$ cat src/rtl/serial_adder.sv
// serial_adder: bit-serial adder/subtractor built from one full-adder cell and a carry flip-flop
module serial_adder #(
  parameter int WIDTH = 8
) (
  input  logic             clk,
  input  logic             rst,
  input  logic             in_valid,
  output logic             in_ready,
  input  logic [WIDTH-1:0] a,
  input  logic [WIDTH-1:0] b,
  input  logic             cin,
  input  logic             sub,
  output logic [WIDTH-1:0] sum,
  output logic             cout,
  output logic             out_valid,
  input  logic             out_ready
);
  localparam int CW = $clog2(WIDTH + 1);
  localparam logic [CW-1:0] LAST = CW'(WIDTH - 1);
  typedef enum logic [1:0] {IDLE, RUN, DONE} state_t;
  state_t state, state_nx;
  logic [WIDTH-1:0] a_sh, b_sh;
  logic [CW-1:0] cnt;
  logic c, s, c_nx;
  assign in_ready  = state == IDLE;
  assign out_valid = state == DONE;
  // full-adder cell on the current LSBs plus next-state selection
  always_comb begin
    s        = a_sh[0] ^ b_sh[0] ^ c;
    c_nx     = (a_sh[0] & b_sh[0]) | (a_sh[0] & c) | (b_sh[0] & c);
    state_nx = state == IDLE ? (in_valid ? RUN : IDLE) :
               state == RUN  ? (cnt == LAST ? DONE : RUN) :
                               (out_ready ? IDLE : DONE);
  end
  // state register
  always_ff @(posedge clk)
    state <= rst ? IDLE : state_nx;
  // operand shifters, carry, result and bit counter; sum fills from the MSB side
  always_ff @(posedge clk) begin
    if (rst) begin
      a_sh <= '0;
      b_sh <= '0;
      sum  <= '0;
      cout <= 1'b0;
      c    <= 1'b0;
      cnt  <= '0;
    end else if (state == IDLE && in_valid) begin
      a_sh <= a;
      b_sh <= sub ? ~b : b;
      c    <= sub | cin;
      cnt  <= '0;
    end else if (state == RUN) begin
      a_sh <= a_sh >> 1;
      b_sh <= b_sh >> 1;
      sum  <= (sum >> 1) | (WIDTH'(s) << (WIDTH - 1));
      c    <= c_nx;
      cnt  <= cnt + CW'(1);
      if (cnt == LAST) cout <= c_nx;
    end
  end
endmodule

$ cat config.mk
export PLATFORM = asap7
export DESIGN_NAME = serial_adder
export DESIGN_NICKNAME = d
export VERILOG_FILES = /design/src/rtl/serial_adder.sv
export SDC_FILE = /design/constraint.sdc
export NUM_CORES = 1
export LEC_CHECK = 0
export BUFFER_PORTS_ARGS = -buffer_cell BUFx4_ASAP7_75t_R
export CORE_MARGIN = 1.5
export CORE_UTILIZATION = 37
export CORNER = WC
export CTS_BUF_LIST = BUFx8_ASAP7_75t_R
export DETAILED_ROUTE_END_ITERATION = 8
export PLACE_DENSITY = 0.63
export SLEW_MARGIN = 25
export SYNTH_ARGS = -nofsm -noshare
export SYNTH_HDL_FRONTEND = slang
export SYNTH_SLANG_ARGS = --single-unit
$ cat constraint.sdc
# times in ps, capacitances in fF
create_clock -name clk -period 278 [get_ports clk]
set_input_delay 55.6 -clock clk [delete_from_list [all_inputs] [get_ports clk]]
set_output_delay 55.6 -clock clk [all_outputs]
set_load 5 [all_outputs]
=== Word-level counts from Yosys, hierarchy flattened ===
Index checks and enable logic that the tools add are counted.
W data, S select, Z words.

* Bits in registers: 32
* Output and inout bits: 11
* Word-level logic and storage cells: 40

* Add/sub/neg operators: 1
* Equal/unequal tests: 3
* Muxes and demuxes: 12
* Bitwise logic cells: 11
* Reduce and logical (&&, ||, !) cells: 6

{| class="wikitable"
|+ Operator list
! operator !! count
|-
| $mux W8 || 5
|-
| $mux W2 || 4
|-
| $not A8 Y8 || 1
|-
| $or A7 B8 Y8 || 1
|-
| $add A4 B1 Y4 const B || 1
|-
| $eq A4 B3 Y1 const B || 1
|-
| $and A1 B1 Y1 || 3
|-
| $mux W1 || 3
|-
| $or A1 B1 Y1 || 3
|-
| $reduce_and A3 Y1 || 1
|-
| $eq A2 B1 Y1 const B || 1
|-
| $eq A2 B2 Y1 const B || 1
|-
| $logic_not A2 Y1 || 1
|-
| $reduce_and A2 Y1 || 1
|-
| $reduce_bool A2 Y1 || 1
|-
| $reduce_or A2 Y1 || 1
|-
| $xor A1 B1 Y1 || 2
|-
| $logic_and A1 B1 Y1 || 1
|-
| $not A1 Y1 || 1
|}

=== Longest topological paths before layout ===
Gate-level depths: netlist (run 1).

* Word-level depth: 5
* Gate-level depth with buffers: 6
* Depth with buffers taken out: 5

=== Least setup slack after synthesis (run 1) ===
No wires, ideal clock.

* Path type: reg2reg
* Start: register state[0]
* End: register b_sh[0]
* Setup time: 29.1 ps
* Data arrival time: 286.0 ps
* Required time: 248.9 ps
* Setup slack: -37.1 ps
* Cell stages (with the launch flop): 5
* Buffers on the path: 1
* Period minus slack after synthesis: 315.1 ps
* Path through: DFFHQNx1 > INVx2 > BUFx2 > AND3x1 > AO222x2

* Word-level cells in the longest chain between the ends: 3
* Elaborated cells between the ends (all ways): 5
* Those cells by class: eq/ne: 1; mux: 1; reduce/logical: 3

{| class="wikitable"
|+ RTL lines
! item !! line !! source
|-
| start: declaration || 21 || <nowiki>state_t state, state_nx;</nowiki>
|-
| start signal: assignment || 37 || <nowiki>state <= rst ? IDLE : state_nx;</nowiki>
|-
| $logic_not A2 Y1 || 47 || <nowiki>end else if (state == IDLE && in_valid) begin</nowiki>
|-
| $logic_and A1 B1 Y1 || 47 ||
|-
| $mux W8 or $reduce_bool A2 Y1 (tied branches) || -- ||
|-
| end signal: assignment || 49 || <nowiki>b_sh <= sub ? ~b : b;</nowiki>
|-
| end signal: assignment || 54 || <nowiki>b_sh <= b_sh >> 1;</nowiki>
|-
| end: declaration || 22 || <nowiki>logic [WIDTH-1:0] a_sh, b_sh;</nowiki>
|}

Parallel ways exist; a longest one is shown, timed or not.
A chain may end at the register's enable or synchronous reset.

=== Worst setup path after layout (run 1) ===
* Start: register state[1]
* End: output port out_valid

* Word-level cells in the longest chain between the ends: 1

{| class="wikitable"
|+ RTL lines
! item !! line !! source
|-
| $eq A2 B2 Y1 || 26 || <nowiki>assign out_valid = state == DONE;</nowiki>
|-
| end: declaration || 15 || <nowiki>output logic out_valid,</nowiki>
|}

No other way between the ends.

==> results.cfg, run 1 <==
[outcome]
status = finished, violations left
violations = negative setup slack

[synth]
synth_xor_area_share_pct = 6.971
synth_comb_area_leader = compound AO/OA/AOI/OAI gates
postSynthCellCount = 176
yosysTopAreaCell = DFFHQNx1
synth.yosys.warnings = 1
ys_async_sr_fraction_pct = 0
yosysSeqAreaShare_pct = 40.56
synth.most_common_cell = DFFHQNx1
syn_area_um2 = 23.01
ys_ff_latch = 32
synth_area_leaders = DFFHQNx1, XOR2x2, BUFx2, AO222x2, OA211x2
synth_cell_type_count = 24
synth-compound-area-share_pct = 22.37
syn_nets = 199
synth_ff_type = DFFHQNx1
synthAdderAreaFrac_pct = 0.8872
synth_common_cells = DFFHQNx1, INVx1, BUFx2, NAND2x1, AND2x2
yosysTopAreaCellShare_pct = 40.56
avgSynthCellArea_um2 = 0.1307
yosys.area_share.simple_pct = 15.34

[grt]
grt_remaining_overflow = 0
grt_max_degree = 18
grt.total_usage_pct = 4.440
grt_pass1_vias = 1513
grt_first_pass_wirelength_um = 681

[floorplan]
initial_core_util_pct = 38.87
std_cell_rows = 28
die_x_um = 10.89
fp.dieH_um = 10.89
io_pins = 33
dieArea_um2 = 118.5
core_area_um2 = 59.19

[worst_setup_path]
slowest_delay_ps = 98
cp.required_ps = 222
worstPathArrival_ps = 271
crit_fanout = 4
critPathKind = reg2out
path_cells = INVx2, BUFx3, AND2x4, BUFx6f
crit_path_end_kind = output pin
slowest_stage = DFFHQNx1
start_kind = register

[pwr]
leakage_uw = 0.4151
power.density_nw_per_um2 = 8949
vdd_drop_max_mv = 3.030

[detailed_routing]
dr.first_iter.drc_count = 14
viasPerCell = 5.831
drc = 0
routed-via-count = 1621
wl_per_cell_um = 1.522
ant_nets = 0
detail_route.wirelength_um = 423
firstDrtPassIters = 4

[sta]
tightest_slew_ps = 67.46
hold_viol = 0
max_freq_mhz = 3063
rsz0062_at_grt = true
period_needed_ps = 326.5
tns_ps = -979.5
finalMaxSlewViolations = 0
fin_skew_ps = 2.552
setup_ws_ps = -48.46
relSlewSlack_pct = 78.92
finalSetupViolCount = 34
fin_crit_sh_pct = 117.4

[clocking]
htree_levels = 2
clk_pin_slew_ps = 20
cts_tree = built
cts_buffers = 5
cts.sinks = 32
ctsRootBufferMaster = BUFx8
cts_hold_buf = 0
cts.path.max_buffers = 2
clk_latency_ps = 65

[final_layout]
stdcell_count = 278
finalNetCount = 244
syn_to_final_growth_pct = 33.40
diodes = 0
drive_gt1_share_pct = 56.31

[job]
cap_violations = 0

[placement]
place_hpwl_um = 311.8
portBuffers = 32
routabilityCongestion = 0.5099
place_ws_ps = -20.37
placedCellCount = 259

[min_path]
min_path_type = in2reg
-- placed cells by master, fill, tap and decap left out, drive strengths merged --
master  netlist  routed
XNOR2         1       1
INV          26      29
XOR2          9       9
OR3           3       3
OR4           2       2
OAI21         1       1
AO32          8       8
AND3          3       3
AND2         12      13
AOI21         1       1
OA21          7       7
AO222         7       7
NAND2        12      12
FA            1       1
BUF          24      66
AO21         10      10
NOR2          7       7
OA211        10      10
DFFHQN       32      32
-- through the flow --
| stage | util (%) | power (uW) | cell area [um2] | hold slack [ps] |
|---|---|---|---|---|
| final | 51.85 | 274.7 | 30.69 | 42.48 |
| after global routing | 51.85 | 282.5 | 30.69 | 42.17 |
| after CTS | 51.13 | 274.7 | 30.27 | 41.38 |
| after detailed placement | 46.75 | 184.8 | 27.67 | 96.24 |
| after global placement | 46.75 | 184.7 | 27.67 | 96.50 |
| after floorplan | - | 172.2 | 23.31 | 46.92 |
-- area by class of cell --
class / instances / area (um2)
Tap cell: 56 / 1.633
Fill cell: 297 / 28.50
Multi-Input combinational cell: 95 / 11.14
Inverter: 26 / 1.239
Clock inverter: 3 / 0.1750
Timing Repair Buffer: 61 / 6.299
Sequential cell: 32 / 9.331
Clock buffer: 5 / 0.8748
-- worst max-delay path: cells and delay by family, from the launching register on --
kind / cells / cell delay [ps]
flops: 1 / 98
simple gates: 1 / 28
buf+inv: 3 / 79
-- report_power, final --
part	switching (uW)	internal, uW	total (uW)
sequential	3.12	119	122
combinational	28.3	37.3	65.9
clock	36.7	50.1	86.8
total	68.2	206	275
-- path summary, 6_finish.rpt --
check	slack, ps	start	cells after the start	endpoint
max	-48	state[1]	4	out_valid
max reg2reg	-45	state[1]	5	b_sh[1]
min reg2reg	96	b_sh[7]	2	b_sh[7]
min	42	out_ready	3	state[1]
-- timing repair --
item,in CTS,in global routing
resized for setup,26,11
setup buffers,8,3
cloned,1,0
endpoints found under the setup margin,31,37
pin swaps,19,6
hold endpoints to repair,0,0
-- sequential cells by signal, summed over array words and instances, names as in the netlist --
name,cells
a_sh,8
b_sh,8
c,1
cnt,4
cout,1
state,2
sum,8
-- layer usage --
metal  wire, um  global-route usage [%]  share of wire [%]  up-vias
M7            0                       0                  0        -
M6            0                       0                  0        0
M5           29                   2.334                6.9        0
M4           24                   1.828                5.7       28
M3          193                   8.289                 46       61
M2          175                   9.307                 41      865
M1            -                       -                  -      667
-- cell families (layout without fill, tap and decap cells) --
kind of cell	after synthesis	in the layout
adders and majority gates	1	1
AOI/OAI and AO/OA	44	44
xor gates and xnor gates	10	10
DFF	32	32
and+or+nand+nor	39	40
buffers and inverters	50	95
Note: power is estimated with default switching activity, not from simulation.
==> inputs of run 2 (changes only) <==
SETUP_SLACK_MARGIN = 30.0   (was default)
==> run 2 against run 1 <==
Against the previous run:
- the run still ends with negative setup slack unresolved
- power rose by 3.1%
- clock power rose by 2.3%
- core utilization rose by 3.2 points
- critical endpoint is now in_ready
- largest power group unchanged
==> results.cfg, run 2 (same netlist as run 1, synthesis figures left out) <==
[outcome]
status = finished, violations left
violations = negative setup slack

[worst_setup_path]
path_cells = BUFx6f, AND2x4, BUFx6f
crit_path_end_kind = output pin
slowest_delay_ps = 101
crit_buf_inv = 2
worstPathArrival_ps = 271
r2r-end = cnt[2]
cpLargestDelayFamily = flip-flops
rr_startpoint = state[0]
startpoint = state[1]
start_kind = register
r2r_cells = 5
cp_common_cell = BUFx6f
slowest_stage = DFFHQNx1
critPathKind = reg2out
r2r_slack_ps = -45
crit_fanout = 3
cp.required_ps = 222

[final_layout]
finalNetCount = 259
reg_top3 = a_sh x8, b_sh x8, sum x8
syn_to_final_growth_pct = 41.70
fill_cells = 303
drive_gt1_share_pct = 62.03
diodes = 0
mostFrequentLayoutCells = DFFHQNx1, BUFx2, BUFx6f
final_common_cell = DFFHQNx1

[clocking]
htree_levels = 2
cts_buffers = 5
cts.path.max_buffers = 2
clk_latency_ps = 66
cts_tree = built
ctsRootBufferMaster = BUFx8
cts.sinks = 32
clk_pin_slew_ps = 22

[pwr]
vdd_drop_max_mv = 2.316
power.density_nw_per_um2 = 8685
intPower_uw = 210.1
leakage_uw = 0.4771
p_comb_share_pct = 25.4
sequentialPowerShare_pct = 43.2
p_sw_share_pct = 25.64
clkPwrFrac_pct = 31.3
p_switching_uw = 72.59

[detailed_routing]
m3_length_um = 244
wl_m2_um = 186
routed-via-count = 1724
dr.first_iter.drc_count = 17
ant_nets = 0
detail_route.wirelength_um = 488
firstDrtPassIters = 3
dr_wl_m4_um = 36
wl_per_cell_um = 1.666
viasPerCell = 5.884
drc = 0

[sta]
fin_crit_sh_pct = 117.4
setup_ws_ps = -48.28
fin_skew_ps = 2.735
finalMaxSlewViolations = 0
tightest_slew_ps = 77.01
relSlewSlack_pct = 75.94
max_freq_mhz = 3065
tns_ps = -918.6
finalSetupViolCount = 33
hold_viol = 0
rsz0062_at_grt = true
period_needed_ps = 326.3

[min_path]
min_path_type = in2reg
hold_depth = 3
hold_start = rst
hold_end = b_sh[7]

[floorplan]
die_x_um = 10.89
fp.dieH_um = 10.89
dieArea_um2 = 118.5
io_pins = 33
std_cell_rows = 28
core_area_um2 = 59.19
initial_core_util_pct = 38.87

[placement]
place_ws_ps = -18.63
place_hpwl_um = 343
portBuffers = 32
routabilityCongestion = 0.5188

[grt]
grt_first_pass_wirelength_um = 784
grt.total_usage_pct = 5.145
grt_max_degree = 11
grt_pass1_vias = 1676
grt_remaining_overflow = 0

[job]
cap_violations = 0
## run 2: changes by cell type in the layout (fill, tap and decap cells not counted), sizes merged
cell  previous run  this run
NOR2             7         8
BUF             66        80
## run 2: worst reg2reg max path: cells and delay by family (launching register included)
family,cells,stage delay (ps)
xor gates and xnor gates,1,53
buffers and inverters,2,75
and+or+nand+nor,2,98
DFF,1,82
## run 2: how the worst max path moves through the flow
stage                     slack (ps)  depth (start not counted)         to
after CTS                        -47                          4  out_valid
after detailed placement         -19                          4     cnt[2]
after global placement           -16                          4     cnt[2]
final                            -48                          3   in_ready
after global routing             -56                          4  out_valid
after floorplan                  -23                          4       cout
## run 2: per-layer routing
layer / global-route usage [%] / vias up / part of all wire, %
M7: 0 / - / 0
M4: 2.128 / 26 / 7.4
M5: 2.231 / 0 / 4.1
M2: 10.29 / 907 / 38
M1: - / 698 / -
M6: 0 / 0 / 0
M3: 10.38 / 93 / 50
## run 2: stage by stage
stage	utilization, %	total power, uW	hold slack (ps)	area [um2]	cells
finish	55.07	283.1	38.79	32.60	293
global route	55.07	291.0	37.71	32.60	293
CTS	54.36	283.1	38.09	32.18	288
detailed placement	47.04	185.2	96.98	27.85	261
global placement	47.04	184.5	95.84	27.85	261
floorplan	-	172.3	46.92	23.34	176
## run 2: layout make-up
class / instances / area (um2) / area share [%]
Multi-Input combinational cell: 96 / 11.28 / 34.62
Sequential cell: 32 / 9.331 / 28.62
Timing Repair Buffer: 75 / 8.004 / 24.55
Tap cell: 56 / 1.633 / 5.009
Inverter: 26 / 1.298 / 3.980
Clock buffer: 5 / 0.8748 / 2.683
Clock inverter: 3 / 0.1750 / 0.5367
## run 2: repair_timing
action	4_1_cts	5_1_grt
pin swaps	22	6
setup buffers	17	5
setup endpoints to repair	43	43
gates cloned	2	0
hold buffers	0	0
gates resized for setup	56	1
## run 2: power groups by stage
stage	clock, uW	sequential [uW]	combinational [uW]
2_1_floorplan	0	125	46.8
3_3_place_gp	0	126	58.9
3_5_place_dp	0	126	59.6
4_1_cts	90.0	122	70.7
5_1_grt	93.6	123	74.8
6_report	88.8	122	72.0
